===== config.mk =====
export PLATFORM = ihp-sg13g2
export DESIGN_NAME = pipeline_sample_driver_flat
export DESIGN_NICKNAME = d
export VERILOG_FILES = /design/src/rtl/pipeline_sample_driver_if.sv /design/src/rtl/pipeline_sample_driver.sv /design/src/flat_wrapper.sv
export SDC_FILE = /design/constraint.sdc
export NUM_CORES = 1
export LEC_CHECK = 0
export BUFFER_PORTS_ARGS = -buffer_cell sg13g2_buf_2
export CAP_MARGIN = 30
export CORE_ASPECT_RATIO = 2
export CORE_MARGIN = 24
export CORE_UTILIZATION = 60
export CTS_BUF_LIST = sg13g2_buf_8 sg13g2_buf_16
export DETAILED_ROUTE_END_ITERATION = 16
export PLACE_DENSITY = 0.86
export SETUP_SLACK_MARGIN = 0.02
export SYNTH_ARGS = -nofsm -noshare
export SYNTH_HDL_FRONTEND = slang
export SYNTH_SLANG_ARGS = --single-unit
export TNS_END_PERCENT = 100

===== constraint.sdc =====
create_clock -name i_clk -period 2.4 [get_ports i_clk]
set_input_delay 0.12 -clock i_clk [delete_from_list [all_inputs] [get_ports i_clk]]
set_output_delay 0.12 -clock i_clk [all_outputs]
set_load 0.02 [all_outputs]

===== src/rtl/pipeline_sample_driver_if.sv =====
// Sample handshake bundle between the ADC/DAC side, the driver and the dsp_pipeline.
// Signal prefixes are from the driver's point of view.
interface pipeline_sample_driver_if #(
    parameter int DATA_WIDTH = 16,
    parameter int CTR_WIDTH  = 16
);
    logic                  i_bypass;
    logic [DATA_WIDTH-1:0] i_adc_sample;
    logic                  i_adc_valid;
    logic [DATA_WIDTH-1:0] o_pipe_in_sample;
    logic                  o_pipe_in_valid;
    logic                  i_pipe_ready;
    logic                  i_pipe_error;
    logic [DATA_WIDTH-1:0] i_pipe_out_sample;
    logic [DATA_WIDTH-1:0] o_dac_sample;
    logic                  o_dac_valid;
    logic                  o_busy;
    logic                  o_timeout_flag;
    logic [CTR_WIDTH-1:0]  o_drop_count;
    logic [CTR_WIDTH-1:0]  o_sample_count;

    modport master (
        input  i_bypass, i_adc_sample, i_adc_valid,
        input  i_pipe_ready, i_pipe_error, i_pipe_out_sample,
        output o_pipe_in_sample, o_pipe_in_valid,
        output o_dac_sample, o_dac_valid, o_busy, o_timeout_flag,
        output o_drop_count, o_sample_count
    );

    modport slave (
        output i_bypass, i_adc_sample, i_adc_valid,
        output i_pipe_ready, i_pipe_error, i_pipe_out_sample,
        input  o_pipe_in_sample, o_pipe_in_valid,
        input  o_dac_sample, o_dac_valid, o_busy, o_timeout_flag,
        input  o_drop_count, o_sample_count
    );
endinterface


===== src/rtl/pipeline_sample_driver.sv =====
// Initiator for the dsp_pipeline sample handshake: buffers one ADC sample, issues it,
// returns the processed result to the DAC, and falls back to pass-through on stall/error.
module pipeline_sample_driver #(
    parameter int DATA_WIDTH     = 16,
    parameter int TIMEOUT_CYCLES = 4096,
    parameter int CTR_WIDTH      = 16
) (
    input  logic                     i_clk,
    input  logic                     i_reset,
    pipeline_sample_driver_if.master bus
);
    typedef enum logic [1:0] {IDLE, ISSUE, WAIT_BUSY, WAIT_DONE} state_t;

    localparam int                 TIMER_W    = $clog2(TIMEOUT_CYCLES + 1);
    localparam logic [TIMER_W-1:0] TIMER_LAST = TIMER_W'(TIMEOUT_CYCLES - 1);
    localparam logic [1:0]         BUSY_LAST  = 2'd3;

    state_t                r_state;
    logic [DATA_WIDTH-1:0] r_hold;
    logic                  r_pending;
    logic [DATA_WIDTH-1:0] r_pipe_in_sample;
    logic                  r_pipe_in_valid;
    logic [DATA_WIDTH-1:0] r_dac_sample;
    logic                  r_dac_valid;
    logic                  r_busy;
    logic                  r_timeout_flag;
    logic [CTR_WIDTH-1:0]  r_drop_count;
    logic [CTR_WIDTH-1:0]  r_sample_count;
    logic [TIMER_W-1:0]    r_timer;
    logic [1:0]            r_busy_cnt;

    logic w_take_bypass;
    logic w_take_pipe;
    logic w_consume;
    logic w_abort;
    logic w_done;
    logic w_finish;

    assign w_take_bypass = (r_state == IDLE) && r_pending && bus.i_bypass;
    assign w_take_pipe   = (r_state == IDLE) && r_pending && !bus.i_bypass
                           && bus.i_pipe_ready && !bus.i_pipe_error;
    assign w_consume     = w_take_bypass || w_take_pipe;

    // Pipeline never dropped ready, or went quiet/errored after dropping it: dry pass-through.
    assign w_abort  = ((r_state == WAIT_BUSY) && bus.i_pipe_ready && (r_busy_cnt == BUSY_LAST))
                   || ((r_state == WAIT_DONE) && (bus.i_pipe_error
                       || (!bus.i_pipe_ready && (r_timer == TIMER_LAST))));
    assign w_done   = (r_state == WAIT_DONE) && !bus.i_pipe_error && bus.i_pipe_ready;
    assign w_finish = w_abort || w_done;

    // NOTE: sequential state uses non-blocking assignments so every register samples pre-edge values.
    always_ff @(posedge i_clk) begin
        if (i_reset) begin
            r_hold       <= '0;
            r_pending    <= 1'b0;
            r_drop_count <= '0;
        end else if (bus.i_adc_valid) begin
            r_hold    <= bus.i_adc_sample;
            r_pending <= 1'b1;
            if (r_pending && !w_consume && (r_drop_count != '1))
                r_drop_count <= r_drop_count + CTR_WIDTH'(1);
        end else if (w_consume) begin
            r_pending <= 1'b0;
        end
    end

    always_ff @(posedge i_clk) begin
        if (i_reset) begin
            r_state          <= IDLE;
            r_busy           <= 1'b0;
            r_pipe_in_sample <= '0;
            r_pipe_in_valid  <= 1'b0;
            r_dac_sample     <= '0;
            r_dac_valid      <= 1'b0;
            r_timeout_flag   <= 1'b0;
            r_sample_count   <= '0;
            r_timer          <= '0;
            r_busy_cnt       <= '0;
        end else begin
            r_pipe_in_valid <= 1'b0;
            r_dac_valid     <= 1'b0;
            if (w_finish) begin
                r_dac_sample   <= w_abort ? r_pipe_in_sample : bus.i_pipe_out_sample;
                r_dac_valid    <= 1'b1;
                r_sample_count <= r_sample_count + CTR_WIDTH'(1);
                if (w_abort)
                    r_timeout_flag <= 1'b1;
                r_busy  <= 1'b0;
                r_state <= IDLE;
            end else begin
                case (r_state)
                    IDLE: begin
                        if (w_take_bypass) begin
                            r_dac_sample   <= r_hold;
                            r_dac_valid    <= 1'b1;
                            r_sample_count <= r_sample_count + CTR_WIDTH'(1);
                        end else if (w_take_pipe) begin
                            r_pipe_in_sample <= r_hold;
                            r_pipe_in_valid  <= 1'b1;
                            r_busy           <= 1'b1;
                            r_state          <= ISSUE;
                        end
                    end
                    ISSUE: begin
                        r_timer    <= '0;
                        r_busy_cnt <= '0;
                        r_state    <= WAIT_BUSY;
                    end
                    WAIT_BUSY: begin
                        r_timer <= r_timer + TIMER_W'(1);
                        if (!bus.i_pipe_ready)
                            r_state <= WAIT_DONE;
                        else
                            r_busy_cnt <= r_busy_cnt + 2'd1;
                    end
                    WAIT_DONE: begin
                        r_timer <= r_timer + TIMER_W'(1);
                    end
                    default: r_state <= IDLE;
                endcase
            end
        end
    end

    assign bus.o_pipe_in_sample = r_pipe_in_sample;
    assign bus.o_pipe_in_valid  = r_pipe_in_valid;
    assign bus.o_dac_sample     = r_dac_sample;
    assign bus.o_dac_valid      = r_dac_valid;
    assign bus.o_busy           = r_busy;
    assign bus.o_timeout_flag   = r_timeout_flag;
    assign bus.o_drop_count     = r_drop_count;
    assign bus.o_sample_count   = r_sample_count;
endmodule


===== src/flat_wrapper.sv =====
// flat-port wrapper written by rule: the top's interface ports become plain ports
module pipeline_sample_driver_flat 
#(
    parameter int DATA_WIDTH     = 16,
    parameter int TIMEOUT_CYCLES = 4096,
    parameter int CTR_WIDTH      = 16
)
  (i_clk, i_reset, bus_i_bypass, bus_i_adc_sample, bus_i_adc_valid, bus_i_pipe_ready, bus_i_pipe_error, bus_i_pipe_out_sample, bus_o_pipe_in_sample, bus_o_pipe_in_valid, bus_o_dac_sample, bus_o_dac_valid, bus_o_busy, bus_o_timeout_flag, bus_o_drop_count, bus_o_sample_count);
  pipeline_sample_driver_if #(.DATA_WIDTH(DATA_WIDTH), .CTR_WIDTH(CTR_WIDTH)) bus_i ();
  input  logic i_clk;
  input  logic i_reset;
  input wire logic [$bits(bus_i.i_bypass)-1:0] bus_i_bypass;
  input wire logic [$bits(bus_i.i_adc_sample)-1:0] bus_i_adc_sample;
  input wire logic [$bits(bus_i.i_adc_valid)-1:0] bus_i_adc_valid;
  input wire logic [$bits(bus_i.i_pipe_ready)-1:0] bus_i_pipe_ready;
  input wire logic [$bits(bus_i.i_pipe_error)-1:0] bus_i_pipe_error;
  input wire logic [$bits(bus_i.i_pipe_out_sample)-1:0] bus_i_pipe_out_sample;
  output wire logic [$bits(bus_i.o_pipe_in_sample)-1:0] bus_o_pipe_in_sample;
  output wire logic [$bits(bus_i.o_pipe_in_valid)-1:0] bus_o_pipe_in_valid;
  output wire logic [$bits(bus_i.o_dac_sample)-1:0] bus_o_dac_sample;
  output wire logic [$bits(bus_i.o_dac_valid)-1:0] bus_o_dac_valid;
  output wire logic [$bits(bus_i.o_busy)-1:0] bus_o_busy;
  output wire logic [$bits(bus_i.o_timeout_flag)-1:0] bus_o_timeout_flag;
  output wire logic [$bits(bus_i.o_drop_count)-1:0] bus_o_drop_count;
  output wire logic [$bits(bus_i.o_sample_count)-1:0] bus_o_sample_count;
  assign bus_i.i_bypass = bus_i_bypass;
  assign bus_i.i_adc_sample = bus_i_adc_sample;
  assign bus_i.i_adc_valid = bus_i_adc_valid;
  assign bus_i.i_pipe_ready = bus_i_pipe_ready;
  assign bus_i.i_pipe_error = bus_i_pipe_error;
  assign bus_i.i_pipe_out_sample = bus_i_pipe_out_sample;
  assign bus_o_pipe_in_sample = bus_i.o_pipe_in_sample;
  assign bus_o_pipe_in_valid = bus_i.o_pipe_in_valid;
  assign bus_o_dac_sample = bus_i.o_dac_sample;
  assign bus_o_dac_valid = bus_i.o_dac_valid;
  assign bus_o_busy = bus_i.o_busy;
  assign bus_o_timeout_flag = bus_i.o_timeout_flag;
  assign bus_o_drop_count = bus_i.o_drop_count;
  assign bus_o_sample_count = bus_i.o_sample_count;
  pipeline_sample_driver #(.DATA_WIDTH(DATA_WIDTH), .TIMEOUT_CYCLES(TIMEOUT_CYCLES), .CTR_WIDTH(CTR_WIDTH)) u_core (.i_clk(i_clk), .i_reset(i_reset), .bus(bus_i));
endmodule

# After elaboration in Yosys (flattened, before gate mapping)
# Index checks and enable logic that the tools add are counted.
# totals
register_bits,102
word_cells,89
input_bits,38
out_inout_bits,68
# classes
n_eq_ne,10
bitwise_logic,3
n_reduce_logical,39
muxes,20
n_addsub,4
# ops
cell,n
16-bit two-way mux,7
"16-bit by 1-bit adder with 16-bit output, second input constant",2
13-bit one-hot mux with 2 select lines,1
"16-bit inequality test, second input constant",1
"13-bit by 1-bit adder with 13-bit output, second input constant",1
"13-bit by 12-bit == test with 1-bit output, second input constant",1
1-bit logical AND,13
2-bit nonzero test,5
2-bit two-way mux,4
2-bit AND reduction,4
4-bit AND reduction,2
"2-bit == test, second input constant",3
1-bit two-way mux,6
"2-bit inequality test, second input constant",3
2-bit one-hot mux with 3 select lines,1
3-bit AND reduction,2
1-bit zero test,4
1-bit logical OR,4
2-bit one-hot mux with 2 select lines,1
2-bit OR reduction,2
4-bit OR reduction,1
1-bit inverter,3
3-bit nonzero test,1
"2-bit by 1-bit adder with 2-bit output, second input constant",1
3 further kinds,3

# Depth between registers and ports, before layout
# Gate-level depths: netlist of the first run.
# logic_depth
ltp_word,10
depth_mapped,10
ltp_nobuf,6

# Worst setup path after synthesis of the first run
# Ideal clock, no wire load.
# synth_timing
kind,register -> register
from,"register u_core.r_drop_count[2], in the netlist u_core.bus.o_drop_count[2]"
to,"register u_core.r_drop_count[11], in the netlist u_core.bus.o_drop_count[11]"
setup_ps,124
period_less_slack_ps,1325
setup_slack_ps,1075
stages_incl_launch_ff,8
path_buffers,1
arrival_ps,1201
t_required_ps,2276
path_cell_list,dfrbpq_1 -> and4_1 -> and4_1 -> nand4_1 -> buf_1 -> nor4_1 -> xnor2_1 -> nor2_1
# synth_via
elab_chain_cells,3
elab_cells_between_ends,4
cone_classes,add/sub (1); eq/ne (1); reduce/logical (2)
# synth_rtl
item,line,text
from (decl),pipeline_sample_driver.sv:27,logic [CTR_WIDTH-1:0] r_drop_count;
from (signal assigned),pipeline_sample_driver.sv:61,r_drop_count <= r_drop_count + CTR_WIDTH'(1);
branches (longest 3 deep; another with 16-bit by 1-bit adder with 16-bit output),-,
# Parallel ways; which one is timed is not known.
# A chain may end at the register's enable or synchronous reset.

# Worst setup path in the final report of the first run
# layout_timing
from,register u_core.r_state[1]
to,"register u_core.r_sample_count[3], in the netlist u_core.bus.o_sample_count[3]"
# layout_via
elab_chain_cells,7
elab_cells_between_ends,16
cone_classes,eq/ne (2); mux (1); reduce/logical (13)
# layout_rtl
item,line,text
from (decl),pipeline_sample_driver.sv:18,state_t r_state;
from (signal assigned),pipeline_sample_driver.sv:69,r_state <= IDLE;
from (signal assigned),pipeline_sample_driver.sv:89,r_state <= IDLE;
from (signal assigned),pipeline_sample_driver.sv:101,r_state <= ISSUE;
2-bit == test,pipeline_sample_driver.sv:45,assign w_abort = ((r_state == WAIT_BUSY) && bus.i_pipe_ready && (r_busy_cnt == BUSY_LAST))
1-bit logical AND (2 in series),pipeline_sample_driver.sv:45,
1-bit logical OR,pipeline_sample_driver.sv:46,|| ((r_state == WAIT_DONE) && (bus.i_pipe_error
1-bit logical OR,pipeline_sample_driver.sv:49,assign w_finish = w_abort || w_done;
2-bit nonzero test (no line),-,
2-bit AND reduction (no line),-,
to (signal assigned),pipeline_sample_driver.sv:85,r_sample_count <= r_sample_count + CTR_WIDTH'(1);
to (signal assigned),pipeline_sample_driver.sv:96,r_sample_count <= r_sample_count + CTR_WIDTH'(1);
to (decl),pipeline_sample_driver.sv:28,logic [CTR_WIDTH-1:0] r_sample_count;
# Parallel ways exist; a longest one is shown, timed or not.

==> results.json, run 1 <==
{
  "run_status": "finished with violations",
  "violations": "max-fanout violations",
  "finalSetupViolCount": 0,
  "hp-class": "input pin to flip-flop",
  "synth.most_common_cell": "dfrbpq_1",
  "final.setup.tns_ps": 0,
  "min_period_over_period_pct": 78.7,
  "crit_type": "flip-flop to flip-flop",
  "crit_path_end_kind": "flip-flop",
  "io_pins": 106,
  "antenna_found_initial": 0,
  "fillCellCount": 633,
  "dp.cells": 791,
  "drc": 0,
  "finalNetCount": 863,
  "gr-total-overflow": 0,
  "insertedDiodeCount": 0,
  "crit_required_ps": 2570,
  "cts_tree": "built",
  "grtUsageTotal_pct": 9.02,
  "skew_ps": 3.58,
  "power_uw": 4050,
  "worstPathMaxFanout": 8,
  "clock_tree.buffer_depth": 2,
  "num_vias": 4860,
  "rsz0062_at_grt": "no",
  "drive_gt1_share_pct": 16.0,
  "numClockSinks": 102,
  "numCtsBuffers": 17,
  "critPathBufInv": 4,
  "powerDensity_nw_per_um2": 333,
  "start_kind": "flip-flop",
  "seqPwrFrac_pct": 58.2,
  "swShare_pct": 15.5,
  "first_global_vias": 4707,
  "yosys-top-cells-count": "dfrbpq_1 (102), nand2_1 (75), a21oi_1 (55)",
  "die_h_um": 226,
  "postLayoutCoreUtil_pct": 78.7,
  "slowest_delay_ps": 270,
  "synth_top_area_cell": "dfrbpq_1",
  "synth.distinct_cells": 32,
  "crit_slowest_cell": "o21ai_1",
  "gp_congestion": 0.545,
  "p_switching_uw": 629,
  "yosys_warnings": 1,
  "fp-row-count": 46,
  "cp_data_arrival_time_ps": 2060,
  "ir_worst_vdd_mv": 4.14,
  "ys_seq_area_share_pct": 52.5,
  "grt_pass1_wl_mm": 31.7,
  "leakage_uw": 0.284,
  "netlist_area_um2": 9520,
  "synth_area_leaders": "dfrbpq_1 (52%), nand2_1 (5.7%), a21oi_1 (5.2%)",
  "dr.first_iter.drc_count": 322,
  "worst_path_most_repeated_cell": "buf_1",
  "tightest_slew_ps": 484,
  "fin_crit_ps": 1890,
  "internal-power_uw": 3420,
  "wirelength_mm": 20.5,
  "maxSlewViolCount": 0,
  "final_cells": 833,
  "synthToLayoutAreaGrowth_pct": 27.6,
  "critPathTopFamily": "buffers and inverters",
  "comb_power_share_pct": 4.3,
  "insertion_delay_ps": 300,
  "drv_fanout": 1,
  "drt-pass1-iter-count": 4,
  "cts.clk_slew.worst_paths_ps": 30,
  "ant_nets": 0,
  "path_cells": "buf_1, inv_1, a21o_1, o21ai_1, nor2_2, buf_1, buf_1, or3_1, a21oi_2",
  "routed_via_density": 5.83,
  "hold_viol": 0,
  "dieArea_um2": 31000,
  "synth.avg_cell_area_um2": 16.3,
  "synth_top_flop_cell": "dfrbpq_1",
  "h-tree-depth": 4,
  "synth_top_area_share_pct": 52.5,
  "tap_cells": 0,
  "core-area_um2": 15400,
  "die_w_um": 137,
  "p_clk_share_pct": 37.5,
  "netlist_instances": 584,
  "postCtsSetupBuffers": 0,
  "maxSlewHeadroom_pct": 80.7,
  "place.port_buffers": 105,
  "synth-seq-cells": 102,
  "timing.fmax_mhz": 530,
  "grt_max_degree": 17,
  "cts-root-buf": "buf_8",
  "start_util_pct": 61.7,
  "maxCapViolCount": 0,
  "dp_hpwl_mm": 16.0,
  "routedWlPerCell_um": 24.6
}
[worst register-to-register path: stages, from the launching register on]
cell      delay [ps]
dfrbpq_1         230
buf_1            170
inv_1            170
a21o_1           210
o21ai_1          270
nor2_2           130
buf_1            170
buf_1            170
or3_1            180
a21oi_2           80
[flip-flops by register name (all words and copies together) (netlist names)]
name	count
u_core.bus.o_sample_count	16
u_core.r_state	2
u_core.r_pending	1
u_core.bus.o_drop_count	16
u_core.bus.o_dac_valid	1
u_core.bus.o_busy	1
u_core.bus.o_pipe_in_sample	16
u_core.r_hold	16
u_core.r_timer	13
u_core.bus.o_dac_sample	16
u_core.r_busy_cnt	2
u_core.bus.o_pipe_in_valid	1
u_core.bus.o_timeout_flag	1
[path summary, 6_finish.rpt]
check,from,to,slack [ps],cells past startpoint
setup / recovery,u_core.r_state[1],u_core.bus.o_sample_count[3],510,9
setup reg to reg,u_core.r_state[1],u_core.bus.o_sample_count[3],510,9
hold reg to reg,u_core.bus.o_dac_sample[10],u_core.bus.o_dac_sample[10],310,2
hold / removal,bus_i_adc_sample[8],u_core.r_hold[8],10,3
[placed cells by master (no fill, tap or decap), types with 5 or more instances in the layout]
| cell type | count |
|---|---|
| or4_1 | 6 |
| and4_1 | 6 |
| buf_1 | 45 |
| nor3_1 | 18 |
| nand2_1 | 75 |
| buf_2 | 105 |
| nand3_1 | 14 |
| a21oi_2 | 6 |
| nor4_1 | 7 |
| xnor2_1 | 17 |
| a221oi_1 | 16 |
| or3_1 | 10 |
| o21ai_1 | 45 |
| tiehi | 102 |
| nor2b_1 | 8 |
| inv_1 | 47 |
| nor2_1 | 42 |
| dfrbpq_1 | 102 |
| buf_16 | 16 |
| and3_1 | 5 |
| and2_1 | 6 |
| a22oi_1 | 17 |
| a21oi_1 | 55 |
| nand4_1 | 12 |
| dlygate4sd3_1 | 15 |
| nand2b_1 | 21 |
[kinds of logic after synthesis]
logic type	Yosys count	synth area share (%)
AOI/OAI and AO/OA	141	15.1
buffers and inverters	81	6.65
DFF	102	52.5
xor gates and xnor gates	19	2.90
muxes	2	0.381
other	1	0.0762
and+or+nand+nor	238	22.4
[power by group through the flow]
stage / Sequential, µW / Clock (µW) / Combinational (µW)
2_1_floorplan: 2390 / 0 / 84.9
3_3_place_gp: 2380 / 0 / 148
3_5_place_dp: 2380 / 0 / 152
4_1_cts: 2360 / 1540 / 166
5_1_grt: 2360 / 1600 / 192
6_report: 2360 / 1520 / 173
[per-stage QoR]
stage,worst slack [ps],hold WS [ps],area [µm²]
after floorplan,1080,226,10300
after global placement,674,292,11100
after detailed placement,575,296,11100
after CTS,565,3.75,12100
after global routing,401,7.87,12200
final,511,13.1,12200
[per-layer routing]
metal / routed length [µm] / up-vias / global-route usage [%] / part of all wire, %
Metal3: 7930 / 162 / 12.0 / 39
Metal1: - / 2489 / - / -
Metal5: 0 / - / 0 / 0
Metal4: 1010 / 0 / 0.336 / 4.9
Metal2: 11500 / 2209 / 25.4 / 56
[area by class of cell]
type | count | area, µm² | share of cell area, %
inverters | 37 | 201 | 1.66
repair buffers | 165 | 1520 | 12.5
clock inverters | 10 | 54.4 | 0.448
multi-input cells | 400 | 3890 | 32.0
tie cells | 102 | 740 | 6.09
clock buffers | 17 | 749 | 6.17
flip-flops and latches | 102 | 5000 | 41.1
[timing repair]
action | in CTS | in global routing
endpoints found under the hold margin | 13 | 2
hold buffers | 13 | 2
gates resized for setup | 0 | 0
endpoints found under the setup margin | 0 | 0
Note: power is estimated with default switching activity, not from simulation.
==> run 2, diff against run 1 <==
--- a/config.mk
+++ b/config.mk
@@ -5,14 +5,15 @@
 export SDC_FILE = /design/constraint.sdc
 export NUM_CORES = 1
 export LEC_CHECK = 0
+export ABC_AREA = 1
 export BUFFER_PORTS_ARGS = -buffer_cell sg13g2_buf_2
 export CAP_MARGIN = 30
 export CORE_ASPECT_RATIO = 2
 export CORE_MARGIN = 24
-export CORE_UTILIZATION = 60
+export CORE_UTILIZATION = 56
 export CTS_BUF_LIST = sg13g2_buf_8 sg13g2_buf_16
 export DETAILED_ROUTE_END_ITERATION = 16
-export PLACE_DENSITY = 0.86
+export PLACE_DENSITY = 0.81
 export SETUP_SLACK_MARGIN = 0.02
 export SYNTH_ARGS = -nofsm -noshare
 export SYNTH_HDL_FRONTEND = slang
==> constraint.sdc (replaced) <==
create_clock -name i_clk -period 1.84 [get_ports i_clk]
set_input_delay 0.092 -clock i_clk [delete_from_list [all_inputs] [get_ports i_clk]]
set_output_delay 0.092 -clock i_clk [all_outputs]
set_load 0.02 [all_outputs]
==> results.json, run 2 <==
{
  "run_status": "finished with violations",
  "violations": "max-fanout violations",
  "ant_nets": 0,
  "synth_top_area_cell": "dfrbpq_1",
  "die_w_um": 142,
  "hp-class": "input pin to flip-flop",
  "tightest_slew_ps": 210,
  "yosys-top-cells-count": "dfrbpq_1 (102), nand2_1 (86), nor2_1 (82)",
  "place.port_buffers": 105,
  "dp_hpwl_mm": 16.5,
  "drv_fanout": 1,
  "synth.distinct_cells": 29,
  "muxShareOfSynthArea_pct": 0,
  "grt_pass1_wl_mm": 32.5,
  "drc": 0,
  "insertion_delay_ps": 300,
  "dp.cells": 898,
  "rsz0062_at_grt": "yes",
  "dp_slack_ps": 112,
  "crit_required_ps": 2000,
  "drt-pass1-iter-count": 4,
  "leakage_uw": 0.349,
  "numCtsBuffers": 17,
  "tap_cells": 0,
  "dr.first_iter.drc_count": 250,
  "insertedDiodeCount": 0,
  "numClockSinks": 102,
  "synth_area_leaders": "dfrbpq_1 (51%), a21oi_1 (7.5%), nand2_1 (6.3%)",
  "final_area_um2": 12600,
  "gr-total-overflow": 0,
  "start_kind": "flip-flop",
  "synthSimpleGateAreaFrac_pct": 28.1,
  "gp_congestion": 0.571,
  "final_cells": 934,
  "hold_slack_ps": 13.9,
  "routedWlPerCell_um": 21.9,
  "synth_compound_gate_area_share_pct": 11.3,
  "drive_gt1_share_pct": 17.8,
  "crit_type": "flip-flop to flip-flop",
  "synth-seq-cells": 102,
  "first_global_vias": 4985,
  "final_cell_mix": "buf_2 (111), dfrbpq_1 (102), tiehi (102), nand2_1 (85)",
  "dr_wl_metal3_mm": 8.54,
  "fp-row-count": 48,
  "routed_via_density": 5.32,
  "finalSetupViolCount": 0,
  "metal4WireLength_um": 513,
  "fin_crit_ps": 1670,
  "powerDensity_nw_per_um2": 431,
  "clock_tree.buffer_depth": 2,
  "ys_seq_area_share_pct": 50.8,
  "skew_ps": 5.10,
  "num_vias": 4973,
  "crit_path_end_kind": "flip-flop",
  "timing.fmax_mhz": 599,
  "cts_tree": "built",
  "wl_metal2_mm": 11.4,
  "postLayoutCoreUtil_pct": 73.9,
  "synth_top_flop_cell": "dfrbpq_1",
  "ir_worst_vdd_mv": 7.19,
  "cts-root-buf": "buf_8",
  "layout_setup_ws_ps": 171,
  "wirelength_mm": 20.4,
  "netlist_instances": 668,
  "synth.avg_cell_area_um2": 14.7,
  "hold_viol": 0,
  "maxSlewHeadroom_pct": 91.6,
  "finalNetCount": 964,
  "synth_top_area_share_pct": 50.8,
  "cts.clk_slew.worst_paths_ps": 30,
  "placed_cell_area_um2": 11600,
  "h-tree-depth": 4,
  "synth_comb_area_leader": "simple AND/OR/NAND/NOR gates",
  "die_h_um": 235,
  "dieArea_um2": 33300,
  "fillCellCount": 794,
  "yosys_warnings": 1,
  "grt_max_degree": 17,
  "antenna_found_initial": 0,
  "netlist_area_um2": 9830,
  "cp_data_arrival_time_ps": 1830,
  "grtUsageTotal_pct": 8.76,
  "final_common_cell": "buf_2",
  "start_util_pct": 57.9,
  "min_period_over_period_pct": 90.7,
  "maxCapViolCount": 0,
  "synth.most_common_cell": "dfrbpq_1",
  "synthToLayoutAreaGrowth_pct": 27.7,
  "top_layer_used": "Metal4",
  "worstPathMaxFanout": 5,
  "maxSlewViolCount": 0,
  "io_pins": 106,
  "core-area_um2": 17000,
  "synth_xor_area_share_pct": 1.77
}
[run 2: cell types whose count changed after synthesis, moves of 17 or more]
cell / previous run / this run
nor2_1: 42 / 82
nand3_1: 14 / 53
inv_1: 37 / 72
nor2b_1: 8 / 39
a21oi_1: 55 / 81
a22oi_1: 17 / 0
[run 2: power by group]
| group | total, µW | switching [µW] | internal [µW] |
|---|---|---|---|
| clock network | 1960 | 646 | 1320 |
| registers | 3120 | 30.6 | 3090 |
| logic | 319 | 191 | 129 |
[run 2: logic make-up after synthesis]
group           Yosys count
simple gates            325
other cells               1
flops                   102
xor+xnor                 12
compound gates          120
buf+inv                 108
[run 2: worst max-delay path, stage by stage (launching register included)]
cell	delay (ps)
dfrbpq_1	220
nand2_1	60
inv_1	70
nand2_2	70
nor2b_2	120
nand2_2	120
nor2b_2	110
nand2_2	90
nor2b_2	80
nand2_2	80
nor2b_2	90
nand2_2	80
nor2b_2	80
nand2_1	70
xnor2_1	80
nand2_1	60
a21oi_1	80
[run 2: layout make-up]
class	instances	area, µm²	area share (%)
clock inverter	10	54.4	0.434
tie	102	740	5.90
clock buffer	17	749	5.97
sequential	102	5000	39.8
multi-input combinational	457	4060	32.4
timing repair buffer	174	1560	12.4
inverter	72	392	3.12
[run 2: per-layer routing]
metal,up-vias,GRT usage [%]
Metal1,2655,-
Metal2,2212,23.7
Metal3,106,12.5
Metal4,0,0.153
Metal5,-,0
[run 2: through the flow]
stage	power (µW)	setup TNS (ps)
2_1_floorplan	3350	0
3_3_place_gp	3450	0
3_5_place_dp	3460	0
4_1_cts	5430	0
5_1_grt	5560	-6.97
6_report	5410	0
[run 2: what timing repair did]
action / in CTS / in global routing
setup buffers: 0 / 2
hold endpoints to repair: 8 / 0
setup endpoints to repair: 0 / 3
hold buffers: 7 / 0
resized for setup: 0 / 3
[run 2: final timing paths]
kind,from,to,slack (ps),cells after the start
max reg2reg,u_core.bus.o_sample_count[0],u_core.bus.o_sample_count[15],170,16
min reg2reg,u_core.bus.o_busy,u_core.bus.o_busy,300,2
min,bus_i_adc_sample[5],u_core.r_hold[5],10,3
max,u_core.bus.o_sample_count[0],u_core.bus.o_sample_count[15],170,16
==> run 3, diff against run 2 <==
--- a/config.mk
+++ b/config.mk
@@ -14,6 +14,7 @@
 export CTS_BUF_LIST = sg13g2_buf_8 sg13g2_buf_16
 export DETAILED_ROUTE_END_ITERATION = 16
 export PLACE_DENSITY = 0.81
+export REMOVE_ABC_BUFFERS = 1
 export SETUP_SLACK_MARGIN = 0.02
 export SYNTH_ARGS = -nofsm -noshare
 export SYNTH_HDL_FRONTEND = slang
==> results.json, run 3 (synthesized netlist as in run 2, its figures left out) <==
{
  "layout_setup_ws_ps": 127,
  "cts-root-buf": "buf_8",
  "path_cells": "nand2_2, nor3_2, nand4_1, nor3_2, nand4_1, nand2_2, a21oi_2, nand3_1, buf_2, buf_4, nand2_1, a21oi_1",
  "routedWlPerCell_um": 22.6,
  "power_uw": 5430,
  "drive_gt1_share_pct": 18.6,
  "r2r_start": "u_core.r_timer[1]",
  "finalSetupViolCount": 0,
  "crit_required_ps": 2000,
  "maxSlewHeadroom_pct": 85.1,
  "num_vias": 5021,
  "hp-class": "input pin to flip-flop",
  "ir_worst_vdd_mv": 5.94,
  "fillCellCount": 784,
  "crit_slowest_cell": "dfrbpq_1",
  "routed_via_density": 5.37,
  "drv_fanout": 1,
  "skew_ps": 7.93,
  "die_w_um": 142,
  "leakage_uw": 0.349,
  "worstPathMaxFanout": 8,
  "reg2reg_depth": 12,
  "cts_tree": "built",
  "insertedDiodeCount": 0,
  "finalNetCount": 965,
  "drc": 0,
  "register_area_um2": 5000,
  "multi_input_area_um2": 4060,
  "die_h_um": 235,
  "final_common_cell": "buf_2",
  "grt_pass1_wl_mm": 32.8,
  "first_global_vias": 4928,
  "fp-row-count": 48,
  "dp_hpwl_mm": 17.2,
  "numClockSinks": 102,
  "maxCapViolCount": 0,
  "crit_path_end_kind": "flip-flop",
  "dp_slack_ps": 110,
  "fin_crit_ps": 1710,
  "final_cells": 935,
  "clock_tree.buffer_depth": 2,
  "core-area_um2": 17000,
  "numCtsBuffers": 17,
  "h-tree-depth": 4,
  "grt_max_degree": 17,
  "final_cell_mix": "buf_2 (116), tiehi (102), dfrbpq_1 (101), nand2_1 (84)",
  "hold_viol": 0,
  "tightest_slew_ps": 373,
  "crit_type": "flip-flop to flip-flop",
  "slowest_delay_ps": 210,
  "reg2reg_slack_ps": 130,
  "powerDensity_nw_per_um2": 430,
  "synthToLayoutAreaGrowth_pct": 28.5,
  "dr.first_iter.drc_count": 326,
  "cts.clk_slew.worst_paths_ps": 30,
  "wirelength_mm": 21.2,
  "grtUsageTotal_pct": 8.96,
  "cp_data_arrival_time_ps": 1880,
  "holdPathEnd": "u_core.r_hold[2]",
  "place.port_buffers": 105,
  "antenna_found_initial": 0,
  "ant_nets": 0,
  "drt-pass1-iter-count": 5,
  "io_pins": 106,
  "gp_congestion": 0.562,
  "dp.cells": 893,
  "violations": "max-fanout violations",
  "rr_endpoint": "u_core.bus.o_sample_count[13]",
  "gr-total-overflow": 0,
  "min_from": "bus_i_adc_sample[2]",
  "maxSlewViolCount": 0,
  "tap_cells": 0,
  "insertion_delay_ps": 300,
  "run_status": "finished with violations",
  "start_kind": "flip-flop",
  "whs_path_depth": 3,
  "dieArea_um2": 33300,
  "timing.fmax_mhz": 584,
  "start_util_pct": 57.9,
  "rsz0062_at_grt": "yes",
  "min_period_over_period_pct": 93.1
}
[run 3: cell types whose count changed in the layout (fill, tap and decap cells not counted), sizes merged]
cell,previous run,this run
dlygate4sd3,7,12
buf,184,180
[run 3: power breakdown]
group          total, µW  switching (µW)  internal, µW
sequential          3120            29.7          3090
combinational        335             199           136
clock               1970             652          1320
[run 3: area by class of cell]
class	instances	share of cell area [%]
clock buffers	17	5.93
clock inverters	10	0.431
inverters	72	3.10
multi-input cells	457	32.2
flip-flops and latches	102	39.6
tie cells	102	5.86
repair buffers	175	12.9
[run 3: routing by layer]
metal | wire, µm | up-vias | track usage, %
Metal5 | 0 | - | 0
Metal4 | 660 | 0 | 0.209
Metal3 | 8180 | 109 | 12.2
Metal2 | 12300 | 2244 | 24.9
Metal1 | - | 2668 | -
[run 3: stage by stage]
step                hold WS, ps  area [µm²]  utilization, %  setup TNS, ps
floorplan                   142       10200               -              0
finish                     11.5       12600            74.4              0
CTS                        1.47       12600            74.1              0
global route               6.08       12600            74.4          -6.57
detailed placement          283       11600            68.2              0
global placement            279       11600            68.2              0
[run 3: timing repair]
action,CTS,global route
setup buffers,0,3
hold endpoints to repair,13,0
endpoints found under the setup margin,0,24
hold buffers,12,0
gates resized for setup,0,10
[run 3: how the worst max path moves through the flow]
stage                                          endpoint                    startpoint  depth (start not counted)  slack [ps]
after floorplan            u_core.bus.o_sample_count[1]             u_core.r_timer[0]                         11          30
final                     u_core.bus.o_sample_count[13]             u_core.r_timer[1]                         12         130
after CTS                 u_core.bus.o_sample_count[15]  u_core.bus.o_sample_count[0]                         16         100
after global placement    u_core.bus.o_sample_count[15]  u_core.bus.o_sample_count[0]                         16         200
after detailed placement  u_core.bus.o_sample_count[15]  u_core.bus.o_sample_count[0]                         16         110
after global routing       u_core.bus.o_sample_count[4]             u_core.r_timer[1]                         12          -7
[run 3: critical path: cells and delay by family, from the launching register on]
kind            cells  cell delay [ps]
buf+inv             2              280
flops               1              210
compound gates      2              170
simple gates        8              920
